--- src/rtl/uart_arb_pkg.sv ---
// -----------------------------------------------------------------------------
// uart_arb_pkg
// Shared types, constants and the round-robin pick function for the UART
// transmit arbiter and any other byte-stream arbiter built on rr_arbiter.
//
// Contents:
//   arb_state_t : arbiter FSM state (IDLE, GRANT)
//   BYTE_W      : width of one stream byte
//   MAX_REQ     : largest requester count the pick function handles
//   IDX_W       : index width matching MAX_REQ
//   rr_pick     : round-robin search starting just after 'last', with wrap.
//                 Requesters beyond the real count are removed by 'mask'.
// -----------------------------------------------------------------------------
package uart_arb_pkg;

    typedef enum logic {
        IDLE  = 1'b0,
        GRANT = 1'b1
    } arb_state_t;

    localparam int BYTE_W  = 8;
    localparam int MAX_REQ = 8;
    localparam int IDX_W   = 3;

    // Returns the first live request found at last+1, last+2, ... (mod MAX_REQ).
    // Because the mask is a contiguous run of low bits, wrapping at MAX_REQ
    // visits the live requesters in the same order as wrapping at the real
    // requester count. 'last' itself is visited last, so it has lowest priority.
    // Result is undefined-but-harmless (zero) when nothing is live.
    function automatic logic [IDX_W-1:0] rr_pick(
        input logic [MAX_REQ-1:0] req,
        input logic [IDX_W-1:0]   last,
        input logic [MAX_REQ-1:0] mask
    );
        logic [MAX_REQ-1:0] live;
        logic [IDX_W-1:0]   idx;
        logic [IDX_W-1:0]   result;
        logic               found;
        live   = req & mask;
        result = '0;
        found  = 1'b0;
        for (int k = 1; k <= MAX_REQ; k++) begin
            idx = last + IDX_W'(k);
            if (!found && live[idx]) begin
                result = idx;
                found  = 1'b1;
            end
        end
        return result;
    endfunction

endpackage

--- src/rtl/axis_if.sv ---
// -----------------------------------------------------------------------------
// axis_if
// Minimal byte stream handshake: a transfer happens when vld & rdy.
//
// Signals:
//   data : payload, W bits
//   vld  : source has data
//   rdy  : sink can accept
// Modports: master (drives data/vld), slave (drives rdy).
// -----------------------------------------------------------------------------
interface axis_if #(
    parameter int W = 8
);
    logic [W-1:0] data;
    logic         vld;
    logic         rdy;

    modport master (output data, output vld, input rdy);
    modport slave  (input data, input vld, output rdy);
endinterface

--- src/rtl/rr_arbiter.sv ---
// -----------------------------------------------------------------------------
// rr_arbiter
// Purely combinational round-robin picker. Intended for reuse by other
// port arbiters (e.g. a frame-buffer port arbiter).
//
// Parameters:
//   N  : number of requesters (2..8)
//   IW : index width, $clog2(N) with a minimum of 1
// Ports:
//   req  in  N   request bits
//   last in  IW  index granted last time (lowest priority this pick)
//   pick out IW  first set request after 'last', wrapping
//   any  out 1   at least one request is set
// -----------------------------------------------------------------------------
module rr_arbiter
    import uart_arb_pkg::*;
#(
    parameter int N  = 3,
    parameter int IW = (N > 1) ? $clog2(N) : 1
) (
    input  logic [N-1:0]  req,
    input  logic [IW-1:0] last,
    output logic [IW-1:0] pick,
    output logic          any
);

    logic [MAX_REQ-1:0] req_wide;
    logic [MAX_REQ-1:0] mask_wide;
    logic [IDX_W-1:0]   last_wide;
    logic [IDX_W-1:0]   pick_wide;

    // Widen the request vector to the function's fixed width; slots with no
    // real requester are tied off and masked.
    genvar gi;
    for (gi = 0; gi < MAX_REQ; gi++) begin : g_pad
        if (gi < N) begin : g_live
            assign req_wide[gi]  = req[gi];
            assign mask_wide[gi] = 1'b1;
        end else begin : g_dead
            assign req_wide[gi]  = 1'b0;
            assign mask_wide[gi] = 1'b0;
        end
    end

    assign last_wide = IDX_W'(last);
    assign pick_wide = rr_pick(req_wide, last_wide, mask_wide);
    assign pick      = IW'(pick_wide);
    assign any       = |req;

endmodule

--- src/rtl/uart_tx_arb.sv ---
// -----------------------------------------------------------------------------
// uart_tx_arb
// Shares one UART transmit byte stream between NUM_REQ requesters using
// round-robin arbitration with burst locking: once granted, a requester keeps
// the stream until it has sent MAX_BURST bytes or goes idle while the UART is
// ready. One dead (IDLE) cycle separates consecutive grants.
//
// Build option:
//   UART_ARB_PRIO_EN  defined   : requester 0 wins every pick it requests at;
//                                 the others share round-robin, and the
//                                 pointer moves only on their grants. Grants
//                                 are never pre-empted.
//                     undefined : plain round-robin over all requesters.
//
// Parameters:
//   NUM_REQ   : requester count (2..8)
//   MAX_BURST : bytes per grant before forced re-arbitration (1..255)
// Ports:
//   clk        in   1            system clock
//   rst        in   1            asynchronous, active-low reset
//   req_data   in   NUM_REQ*8    requester i byte at [8i+7:8i]
//   req_vld    in   NUM_REQ      requester byte valid
//   req_rdy    out  NUM_REQ      requester byte accepted when vld & rdy
//   axis_tx    axis_if.master    byte stream towards the UART transmitter
//   grant_vld  out  1            a requester holds the grant
//   grant_id   out  OWN_W        current owner, meaningful when grant_vld
// -----------------------------------------------------------------------------
module uart_tx_arb
    import uart_arb_pkg::*;
#(
    parameter  int NUM_REQ   = 3,
    parameter  int MAX_BURST = 64,
    localparam int OWN_W     = (NUM_REQ > 1) ? $clog2(NUM_REQ) : 1
) (
    input  logic                      clk,
    input  logic                      rst,
    input  logic [NUM_REQ*BYTE_W-1:0] req_data,
    input  logic [NUM_REQ-1:0]        req_vld,
    output logic [NUM_REQ-1:0]        req_rdy,
    axis_if.master                    axis_tx,
    output logic                      grant_vld,
    output logic [OWN_W-1:0]          grant_id
);

    localparam logic [7:0]       BURST_LIMIT = 8'(MAX_BURST);
    localparam logic [OWN_W-1:0] LAST_INIT   = OWN_W'(NUM_REQ - 1);

    arb_state_t         state_reg;
    logic [OWN_W-1:0]   owner_reg;
    logic [OWN_W-1:0]   last_reg;
    logic [7:0]         burst_cnt_reg;
    logic [7:0]         burst_cnt_next;

    logic               in_grant;
    logic               owner_vld;
    logic               tx_ok;
    logic               burst_done;
    logic               owner_gap;

    logic [NUM_REQ-1:0] rr_req;
    logic [OWN_W-1:0]   rr_pick_idx;
    logic               rr_any;
    logic [OWN_W-1:0]   sel_idx;
    logic               sel_any;
    logic               sel_moves_ptr;

    logic [BYTE_W-1:0]  lane [NUM_REQ];

    // ------------------------------------------------------------------
    // Pick logic
    // ------------------------------------------------------------------
    rr_arbiter #(
        .N  (NUM_REQ),
        .IW (OWN_W)
    ) u_rr (
        .req  (rr_req),
        .last (last_reg),
        .pick (rr_pick_idx),
        .any  (rr_any)
    );

`ifdef UART_ARB_PRIO_EN
    // Requester 0 is taken out of the rotation and overrides it. Its grants
    // leave the pointer alone so the others keep their round-robin order.
    always_comb begin
        rr_req    = req_vld;
        rr_req[0] = 1'b0;
    end
    assign sel_idx       = req_vld[0] ? '0 : rr_pick_idx;
    assign sel_any       = req_vld[0] | rr_any;
    assign sel_moves_ptr = ~req_vld[0];
`else
    assign rr_req        = req_vld;
    assign sel_idx       = rr_pick_idx;
    assign sel_any       = rr_any;
    assign sel_moves_ptr = 1'b1;
`endif

    // ------------------------------------------------------------------
    // Output mux towards the UART
    // ------------------------------------------------------------------
    genvar gi;
    for (gi = 0; gi < NUM_REQ; gi++) begin : g_lane
        localparam logic [OWN_W-1:0] IDX = OWN_W'(gi);
        assign lane[gi]    = req_data[gi*BYTE_W +: BYTE_W];
        // Only the owner ever sees rdy, so at most one bit is high.
        assign req_rdy[gi] = in_grant & (owner_reg == IDX) & axis_tx.rdy;
    end

    assign in_grant       = (state_reg == GRANT);
    assign owner_vld      = req_vld[owner_reg];
    assign tx_ok          = in_grant & owner_vld & axis_tx.rdy;
    assign burst_cnt_next = burst_cnt_reg + 8'd1;
    assign burst_done     = tx_ok && (burst_cnt_next == BURST_LIMIT);
    // Release on an idle owner only when the UART could have taken a byte;
    // while the UART is busy the owner may stall without losing the grant,
    // which also guarantees the owner never changes under vld & !rdy.
    assign owner_gap      = in_grant & axis_tx.rdy & ~owner_vld;

    assign axis_tx.vld    = in_grant & owner_vld;
    assign axis_tx.data   = in_grant ? lane[owner_reg] : '0;
    assign grant_id       = owner_reg;

    // ------------------------------------------------------------------
    // Arbitration FSM
    // ------------------------------------------------------------------
    always_ff @(posedge clk or negedge rst) begin
        if (!rst) begin
            state_reg     <= IDLE;
            owner_reg     <= '0;
            last_reg      <= LAST_INIT;
            burst_cnt_reg <= '0;
            grant_vld     <= 1'b0;
        end else begin
            case (state_reg)
                IDLE: begin
                    if (sel_any) begin
                        state_reg     <= GRANT;
                        owner_reg     <= sel_idx;
                        burst_cnt_reg <= '0;
                        grant_vld     <= 1'b1;
                        if (sel_moves_ptr) begin
                            last_reg <= sel_idx;
                        end
                    end
                end
                GRANT: begin
                    if (tx_ok) begin
                        burst_cnt_reg <= burst_cnt_next;
                    end
                    if (burst_done || owner_gap) begin
                        state_reg <= IDLE;
                        grant_vld <= 1'b0;
                    end
                end
                default: begin
                    state_reg <= IDLE;
                    grant_vld <= 1'b0;
                end
            endcase
        end
    end

endmodule

--- src/flat_wrapper.sv ---
// flat-port wrapper written by rule: the top's interface ports become plain ports
module uart_tx_arb_flat import uart_arb_pkg::*;
#(
    parameter  int NUM_REQ   = 3,
    parameter  int MAX_BURST = 64,
    localparam int OWN_W     = (NUM_REQ > 1) ? $clog2(NUM_REQ) : 1
)
  (clk, rst, req_data, req_vld, req_rdy, grant_vld, grant_id, axis_tx_data, axis_tx_vld, axis_tx_rdy);
  axis_if #(.W(8)) axis_tx_i ();
  input  logic clk;
  input  logic rst;
  input  logic [NUM_REQ*BYTE_W-1:0] req_data;
  input  logic [NUM_REQ-1:0] req_vld;
  output logic [NUM_REQ-1:0] req_rdy;
  output logic grant_vld;
  output logic [OWN_W-1:0] grant_id;
  output wire logic [$bits(axis_tx_i.data)-1:0] axis_tx_data;
  output wire logic [$bits(axis_tx_i.vld)-1:0] axis_tx_vld;
  input wire logic [$bits(axis_tx_i.rdy)-1:0] axis_tx_rdy;
  assign axis_tx_data = axis_tx_i.data;
  assign axis_tx_vld = axis_tx_i.vld;
  assign axis_tx_i.rdy = axis_tx_rdy;
  uart_tx_arb #(.NUM_REQ(NUM_REQ), .MAX_BURST(MAX_BURST)) u_core (.clk(clk), .rst(rst), .req_data(req_data), .req_vld(req_vld), .req_rdy(req_rdy), .axis_tx(axis_tx_i), .grant_vld(grant_vld), .grant_id(grant_id));
endmodule
--- config.mk ---
export PLATFORM = asap7
export DESIGN_NAME = uart_tx_arb_flat
export DESIGN_NICKNAME = d
export VERILOG_FILES = /design/src/rtl/uart_arb_pkg.sv /design/src/rtl/axis_if.sv /design/src/rtl/rr_arbiter.sv /design/src/rtl/uart_tx_arb.sv /design/src/flat_wrapper.sv
export SDC_FILE = /design/constraint.sdc
export NUM_CORES = 1
export LEC_CHECK = 0
export BUFFER_PORTS_ARGS = -buffer_cell BUFx2_ASAP7_75t_R
export CELL_PAD_IN_SITES_DETAIL_PLACEMENT = 0
export CELL_PAD_IN_SITES_GLOBAL_PLACEMENT = 1
export CORE_ASPECT_RATIO = 0.75
export CORE_MARGIN = 1.2
export CORE_UTILIZATION = 41
export CORNER = TC
export DETAILED_ROUTE_END_ITERATION = 10
export MAX_ROUTING_LAYER = M5
export PLACE_DENSITY = 0.95
export SYNTH_ARGS = -nofsm -noshare
export SYNTH_HDL_FRONTEND = slang
export SYNTH_SLANG_ARGS = --single-unit
--- constraint.sdc ---
# times in ps, capacitances in fF
create_clock -name clk -period 473 [get_ports clk]
set_input_delay 94.6 -clock clk [delete_from_list [all_inputs] [get_ports clk]]
set_output_delay 94.6 -clock clk [all_outputs]
set_load 5 [all_outputs]
==> results_dict.tcl, run 1 <==
set metrics [dict create \
    syn_inst 124 \
    power.density_mw_per_mm2 11180 \
    ant_nets 0 \
    slew_violations 0 \
    viasPerCell 6.493 \
    worst_ep_required_time_ps 378 \
    dieWidth_um 9.552 \
    nets 210 \
    cp.arrival_ps 295 \
    hold_viol 0 \
    synth_warnings 1 \
    grt_pass1_wl_um 587 \
    drt-initial-drc-count 9 \
    drc 0 \
    dpl.cell_count 213 \
    synthDistinctLibCells 28 \
    wire_per_inst_um 1.673 \
    wirelength_um 363 \
    end_kind "output pin" \
    drive_gt1_share_pct 46.93 \
    status "completed" \
    die_y_um 7.764 \
    syn_area_um2 15.73 \
    rows 19 \
    layout_common_cells "BUFx2, AND2x2, AO21x1" \
    skew_ps 3.133 \
    cp_max_fo 15 \
    path_class "flop to output pin" \
    clockBufferDepth 2 \
    tightest_slew_ps 99.09 \
    fin_crit_sh_pct 82.43 \
    rsz0062_at_grt "false" \
    ir_drop_mv 2.818 \
    initial_core_util_pct 43.35 \
    cts_buffers 3 \
    largest_reg_flops 8 \
    dieArea_um2 74.16 \
    slew_headroom_pct 69.03 \
    cts_root_buffer "BUFx2" \
    seq_area_frac_synth_pct 31.33 \
    setup_violations 0 \
    post_cts_resized 0 \
    maxCapViolCount 0 \
    tns_ps 0 \
    cts.hold.buffers_added 0 \
    gp_congestion 0.5851 \
    clock_sinks 13 \
    antennaDiodeCount 0 \
    hold_class "primary input to asynchronous set/reset pin" \
    ys_ff_latch 13 \
    clk_pin_slew_worst_paths_ps 23 \
    cts_tree "built" \
    leakagePower_nw 13.89 \
    core_area_um2 36.29 \
    grt_max_degree 16 \
    vias 1409 \
    grt_pass1_vias 1329 \
    final_cells 217 \
    syn_to_final_growth_pct 30.40 \
    grt_usage_pct 8.172 \
    setup_slack_ps 83.09 \
    cts_setup_buffers 0 \
    pre_cts_slack_ps 132.1 \
    avgSynthCellArea_um2 0.1269 \
    dp_hpwl_um 308 \
    fmax_ghz 2.565 \
    first_pass_iters 4 \
    place.port_buffers 44 \
    boundaryPins 45 \
    clock_latency_ps 42 \
    period_minus_slack_ps 389.9 \
    startpoint_type "flop" \
    htreeDepth 1 \
    grt_overflow_total 0 \
    final_common_cell "BUFx2" \
]
-- critical path, cell delays in order, from the launching register on --
cell and delay [ps]:
DFFASRHQNx1 58, BUFx3 33, INVx1 48, AO211x2 58
AND2x2 25, BUFx2 28
-- path summary, 6_finish.rpt --
| path | start | endpoint | slack [ps] | depth (start not counted) |
|---|---|---|---|---|
| setup / recovery | u_core.last_reg[0]$_DFFE_PN0P_ | axis_tx_vld | 83 | 5 |
| hold / removal | rst | u_core.burst_cnt_reg[3]$_DFFE_PN0P_ | 51 | 1 |
| setup reg to reg | u_core.last_reg[0]$_DFFE_PN0P_ | u_core.burst_cnt_reg[4]$_DFFE_PN0P_ | 180 | 5 |
| hold reg to reg | u_core.last_reg[1]$_DFFE_PN1P_ | u_core.last_reg[1]$_DFFE_PN1P_ | 67 | 1 |
| max in group asynchronous | rst | u_core.last_reg[1]$_DFFE_PN1P_ | 383 | 1 |
| min in group clk | u_core.last_reg[1]$_DFFE_PN1P_ | u_core.last_reg[1]$_DFFE_PN1P_ | 67 | 1 |
-- cells by family (layout without fill, tap and decap cells) --
logic type / count (synthesis) / after routing / synth area share (%)
compound gates: 42 / 42 / 32.53
other cells: 1 / 13 / 0.2780
buf+inv: 18 / 61 / 6.117
simple gates: 50 / 50 / 29.75
flops: 13 / 13 / 31.33
-- metal layers --
layer	GRT usage, %	wire length [µm]
M4	2.401	33
M3	11.71	168
M7	-	0
M5	3.079	37
M2	13.62	123
M6	-	0
-- layout make-up --
| cell class | instances | area [µm²] |
|---|---|---|
| fill | 194 | 15.78 |
| tie | 13 | 0.5686 |
| timing repair buffer | 45 | 3.295 |
| tap | 38 | 1.108 |
| multi-input combinational | 92 | 9.798 |
| sequential | 13 | 4.928 |
| inverter | 12 | 0.5249 |
| clock buffer | 4 | 0.2916 |
-- power by group --
group | internal (mW) | total, mW | switching, mW
registers | 0.0369 | 0.0507 | 0.0138
logic | 0.0702 | 0.160 | 0.0894
clock network | 0.00858 | 0.0190 | 0.0104
total | 0.116 | 0.229 | 0.114
-- per-stage QoR --
step | hold slack [ps] | util, % | power (mW) | instance area [µm²]
6_report | 51.17 | 56.53 | 0.2294 | 20.51
5_1_grt | 50.64 | 56.53 | 0.2399 | 20.51
4_1_cts | 51.44 | 56.53 | 0.2304 | 20.51
3_5_place_dp | 66.88 | 55.73 | 0.2117 | 20.22
3_3_place_gp | 67.48 | 55.73 | 0.2102 | 20.22
2_1_floorplan | 63.18 | - | 0.1789 | 16.26
-- cell usage after synthesis --
master	count	area, µm²
DFFASRHQNx1	13	4.928
AO32x1	1	0.1166
AO21x1	15	1.312
OA211x2	3	0.3499
AO211x2	1	0.2333
OR4x2	1	0.1166
AND3x1	4	0.3499
NAND2x1	2	0.1750
AND2x2	23	2.012
AND5x1	2	0.2333
AOI21x1	2	0.2333
NOR2x1	6	0.5249
TIEHIx1	1	0.04374
OR3x1	5	0.4374
OA31x2	2	0.4374
INVx1	12	0.5249
OR2x2	1	0.08748
AO31x2	1	0.2333
OA21x2	3	0.3062
BUFx2	6	0.4374
AO22x1	8	1.050
OAI21x1	3	0.3499
AND4x1	1	0.1021
AO221x1	1	0.1458
OR4x1	2	0.2041
NOR3x1	2	0.3208
OR5x1	1	0.1166
AOI211x1	2	0.3499
Power figures use the tool's default switching activity.
==> run 2: changes to the inputs <==
--- a/config.mk
+++ b/config.mk
@@ -10,11 +10,11 @@
 export CELL_PAD_IN_SITES_GLOBAL_PLACEMENT = 1
 export CORE_ASPECT_RATIO = 0.75
 export CORE_MARGIN = 1.2
-export CORE_UTILIZATION = 41
+export CORE_UTILIZATION = 38
 export CORNER = TC
 export DETAILED_ROUTE_END_ITERATION = 10
 export MAX_ROUTING_LAYER = M5
-export PLACE_DENSITY = 0.95
+export PLACE_DENSITY = 0.91
 export SYNTH_ARGS = -nofsm -noshare
 export SYNTH_HDL_FRONTEND = slang
 export SYNTH_SLANG_ARGS = --single-unit
==> constraint.sdc (replaced) <==
# times in ps, capacitances in fF
create_clock -name clk -period 388 [get_ports clk]
set_input_delay 77.6 -clock clk [delete_from_list [all_inputs] [get_ports clk]]
set_output_delay 77.6 -clock clk [all_outputs]
set_load 5 [all_outputs]
==> run 2 against run 1 <==
Register-to-register slack lost 57 ps. Critical path depth grew 1. Power grew 24%. Setup slack lost 40 ps.
==> results_dict.tcl, run 2 (synthesis results as in run 1) <==
set metrics [dict create \
    status "completed" \
    worstPathCellList "BUFx3 -> INVx1 -> AND2x2 -> AO22x1 -> AND2x2 -> BUFx2" \
    hold_class "primary input to asynchronous set/reset pin" \
    cts_root_buffer "BUFx2" \
    syn_to_final_growth_pct 31.88 \
    leakagePower_nw 14.13 \
    utilization_pct 52.32 \
    wire_per_inst_um 1.679 \
    core_area_um2 39.66 \
    grt_max_degree 15 \
    cts.hold.buffers_added 0 \
    drive_gt1_share_pct 47.51 \
    cts_buffers 3 \
    grt_overflow_total 0 \
    power.density_mw_per_mm2 13720 \
    first_pass_iters 3 \
    vias 1395 \
    largest_reg_flops 8 \
    viasPerCell 6.312 \
    crit_path_frequent_cell "AND2x2" \
    post_cts_resized 0 \
    drt-initial-drc-count 22 \
    dieArea_um2 78.36 \
    final_cells 221 \
    slew_headroom_pct 73.00 \
    layout_common_cells "BUFx2, AND2x2, AO21x1" \
    end_kind "output pin" \
    grt_usage_pct 7.485 \
    final_common_cell "BUFx2" \
    boundaryPins 45 \
    antennaDiodeCount 0 \
    die_y_um 7.972 \
    fin_crit_sh_pct 88.85 \
    ant_nets 0 \
    dpl.cell_count 217 \
    hold_viol 0 \
    setup_violations 0 \
    clock_latency_ps 42 \
    fmax_ghz 2.901 \
    dieWidth_um 9.829 \
    grt_pass1_vias 1378 \
    drc 0 \
    worst_ep_required_time_ps 310 \
    htreeDepth 1 \
    nets 212 \
    grt_pass1_wl_um 584 \
    cp.arrival_ps 267 \
    rsz0062_at_grt "false" \
    ir_drop_mv 3.758 \
    slowest_stage "DFFASRHQNx1" \
    holdWs_ps 35.13 \
    wirelength_um 371 \
    tns_ps 0 \
    cts_setup_buffers 0 \
    cts_tree "built" \
    slew_violations 0 \
    skew_ps 3.363 \
    clockBufferDepth 2 \
    startpoint_type "flop" \
    place.port_buffers 44 \
    period_minus_slack_ps 344.7 \
    clk_pin_slew_worst_paths_ps 25 \
    gp_congestion 0.6201 \
    dp_hpwl_um 304.5 \
    initial_core_util_pct 39.67 \
    reg2reg_slack_ps 123 \
    slowest_delay_ps 58 \
    clock_sinks 13 \
    tightest_slew_ps 86.42 \
    path_class "flop to output pin" \
    rows 20 \
    maxCapViolCount 0 \
    cp_max_fo 13 \
]
==> run 2: cell types whose count changed in the layout (fill, tap and decap cells not counted) <==
cell | before | now
BUFx3 | 1 | 3
==> run 2: final timing paths <==
kind,startpoint,end,depth (start not counted)
worst min-delay path,rst,u_core.grant_id[1]$_DFFE_PN0P_,1
max in group asynchronous,rst,u_core.last_reg[1]$_DFFE_PN1P_,1
worst min register to register,u_core.last_reg[1]$_DFFE_PN1P_,u_core.last_reg[1]$_DFFE_PN1P_,1
worst max-delay path,u_core.grant_id[1]$_DFFE_PN0P_,axis_tx_data[7],6
min in group clk,req_vld[0],u_core.last_reg[0]$_DFFE_PN0P_,3
worst max register to register,u_core.burst_cnt_reg[0]$_DFFE_PN0P_,u_core.burst_cnt_reg[6]$_DFFE_PN0P_,4
==> run 2: critical path, delay by kind of cell (launching register included) <==
| family | cells | cell delay (ps) |
|---|---|---|
| compound gates | 1 | 29 |
| flops | 1 | 58 |
| buf+inv | 3 | 82 |
| simple gates | 2 | 53 |
==> run 2: final cells by class <==
cell class                 instances  area (µm²)
fill                             199       18.91
inverter                          12      0.5249
tie                               13      0.5686
sequential                        13       4.928
multi-input combinational         92       9.798
tap                               40       1.166
clock buffer                       4      0.2916
timing repair buffer              47       3.470
==> run 2: layer usage <==
layer	vias up	wire (µm)	GRT usage, %
M2	722	140	13.00
M7	-	0	-
M1	544	-	-
M5	0	41	2.577
M6	0	0	-
M3	87	159	10.52
M4	42	29	2.041
==> run 2: power by group <==
part	leakage (nW)	internal (mW)	switching, mW
Combinational	11.8	0.0887	0.119
Clock	0.273	0.0105	0.0129
Sequential	2.02	0.0449	0.00836
==> run 2: per-stage QoR <==
step | cell area (µm²) | power, mW | worst slack, ps
floorplan | 16.26 | 0.2181 | 106.5
global placement | 20.46 | 0.2620 | 94.08
detailed placement | 20.46 | 0.2625 | 93.64
CTS | 20.75 | 0.2860 | 44.10
global route | 20.75 | 0.2970 | 31.64
finish | 20.75 | 0.2846 | 43.28
==> run 3: changes to the inputs <==
--- a/config.mk
+++ b/config.mk
@@ -13,8 +13,10 @@
 export CORE_UTILIZATION = 38
 export CORNER = TC
 export DETAILED_ROUTE_END_ITERATION = 10
+export GPL_ROUTABILITY_DRIVEN = 0
 export MAX_ROUTING_LAYER = M5
-export PLACE_DENSITY = 0.91
+export PLACE_DENSITY = 0.9
+export SKIP_CTS_REPAIR_TIMING = 1
 export SYNTH_ARGS = -nofsm -noshare
 export SYNTH_HDL_FRONTEND = slang
 export SYNTH_SLANG_ARGS = --single-unit
==> run 3 against run 2 <==
Flip-flop and latch count unchanged. Clock skew down 0.86 ps. Clock power up 2%. Routed wire length up 7.3%. Via count up 4.5%. Final cell count unchanged. Hold slack worse by 1.3 ps. Critical endpoint is now axis_tx_vld. Largest cell class unchanged. Largest power group unchanged. Highest routed layer unchanged.
==> results_dict.tcl, run 3 (synthesis results as in run 1) <==
set metrics [dict create \
    status "completed" \
    hold_class "primary input to asynchronous set/reset pin" \
    drc 0 \
    pre_cts_slack_ps 93.80 \
    clockBufferDepth 2 \
    nets 212 \
    tightest_slew_ps 87.77 \
    rows 20 \
    reg2reg_slack_ps 119 \
    boundaryPins 45 \
    rsz0062_at_grt "false" \
    die_y_um 7.972 \
    power.density_mw_per_mm2 13800 \
    dpl.cell_count 217 \
    dp_hpwl_um 323.7 \
    clk_pin_slew_worst_paths_ps 25 \
    htreeDepth 1 \
    startpoint_type "flop" \
    hold_viol 0 \
    fmax_ghz 2.896 \
    crit_path_end "axis_tx_vld" \
    syn_to_final_growth_pct 31.88 \
    cts_root_buffer "BUFx2" \
    ff2ff_path_depth 4 \
    crit_start "u_core.last_reg[0]$_DFFE_PN0P_" \
    final_common_cell "BUFx2" \
    initial_core_util_pct 39.67 \
    cp.arrival_ps 268 \
    setup_violations 0 \
    clock_latency_ps 42 \
    wirelength_um 398 \
    tns_ps 0 \
    cp_max_fo 13 \
    cts_buffers 3 \
    dieWidth_um 9.829 \
    final_cells 221 \
    skew_ps 2.504 \
    reg2reg_to "u_core.burst_cnt_reg[6]$_DFFE_PN0P_" \
    place_area_um2 20.46 \
    layout_common_cells "BUFx2, AND2x2, AO21x1" \
    maxCapViolCount 0 \
    utilization_pct 52.32 \
    viasPerCell 6.597 \
    first_pass_iters 4 \
    finalPower_uw 286.4 \
    wire_per_inst_um 1.801 \
    period_minus_slack_ps 345.3 \
    end_kind "output pin" \
    setup_slack_ps 42.65 \
    cts_tree "built" \
    clock_sinks 13 \
    reg2reg_from "u_core.burst_cnt_reg[0]$_DFFE_PN0P_" \
    drive_gt1_share_pct 47.51 \
    dieArea_um2 78.36 \
    grt_pass1_vias 1461 \
    ir_drop_mv 3.890 \
    grt_usage_pct 8.265 \
    largest_reg_flops 8 \
    leakagePower_nw 14.13 \
    vias 1458 \
    antennaDiodeCount 0 \
    path_class "flop to output pin" \
    ant_nets 0 \
    grt_pass1_wl_um 634 \
    post-route-cell-area_um2 20.75 \
    worst_ep_required_time_ps 310 \
    holdWs_ps 33.79 \
    fill_cells 221 \
    drt-initial-drc-count 52 \
    grt_max_degree 15 \
    slew_headroom_pct 72.57 \
    grt_overflow_total 0 \
    slew_violations 0 \
    fin_crit_sh_pct 89.01 \
    core_area_um2 39.66 \
    place.port_buffers 44 \
]
-- run 3: cell counts in the layout (fill, tap and decap cells not counted) --
No cell type changed its count.
-- run 3: final cells by class --
cell class | count | area [µm²] | area share, %
multi-input cells | 92 | 9.798 | 47.22
flip-flops and latches | 13 | 4.928 | 23.75
repair buffers | 47 | 3.470 | 16.73
well taps | 40 | 1.166 | 5.622
tie cells | 13 | 0.5686 | 2.741
inverters | 12 | 0.5249 | 2.530
clock buffers | 4 | 0.2916 | 1.405
-- run 3: critical path, stage by stage, from the launching register on --
cell         delay [ps]
DFFASRHQNx1          64
INVx1                48
AO211x2              58
AND2x2               25
BUFx2                28
-- run 3: worst min-delay path by stage --
| stage | end | slack [ps] | cells after the start |
|---|---|---|---|
| finish | u_core.burst_cnt_reg[3]$_DFFE_PN0P_ | 34 | 1 |
| global route | u_core.burst_cnt_reg[3]$_DFFE_PN0P_ | 32 | 1 |
| CTS | u_core.burst_cnt_reg[3]$_DFFE_PN0P_ | 34 | 1 |
| detailed placement | u_core.last_reg[1]$_DFFE_PN1P_ | 67 | 1 |
| global placement | u_core.last_reg[1]$_DFFE_PN1P_ | 67 | 1 |
| floorplan | u_core.last_reg[1]$_DFFE_PN1P_ | 51 | 0 |
-- run 3: report_power, final --
part / internal, mW / switching (mW) / total, mW / leakage, nW
Sequential: 0.0449 / 0.00844 / 0.0533 / 2.02
Clock: 0.0105 / 0.0134 / 0.0238 / 0.273
Combinational: 0.0888 / 0.120 / 0.209 / 11.8
-- run 3: routing by layer --
metal	vias to the layer above	GRT usage, %	routed length, µm
M5	0	2.921	41
M7	-	-	0
M1	544	-	-
M3	107	12.81	187
M2	765	13.30	135
M4	42	1.939	34
M6	0	-	0
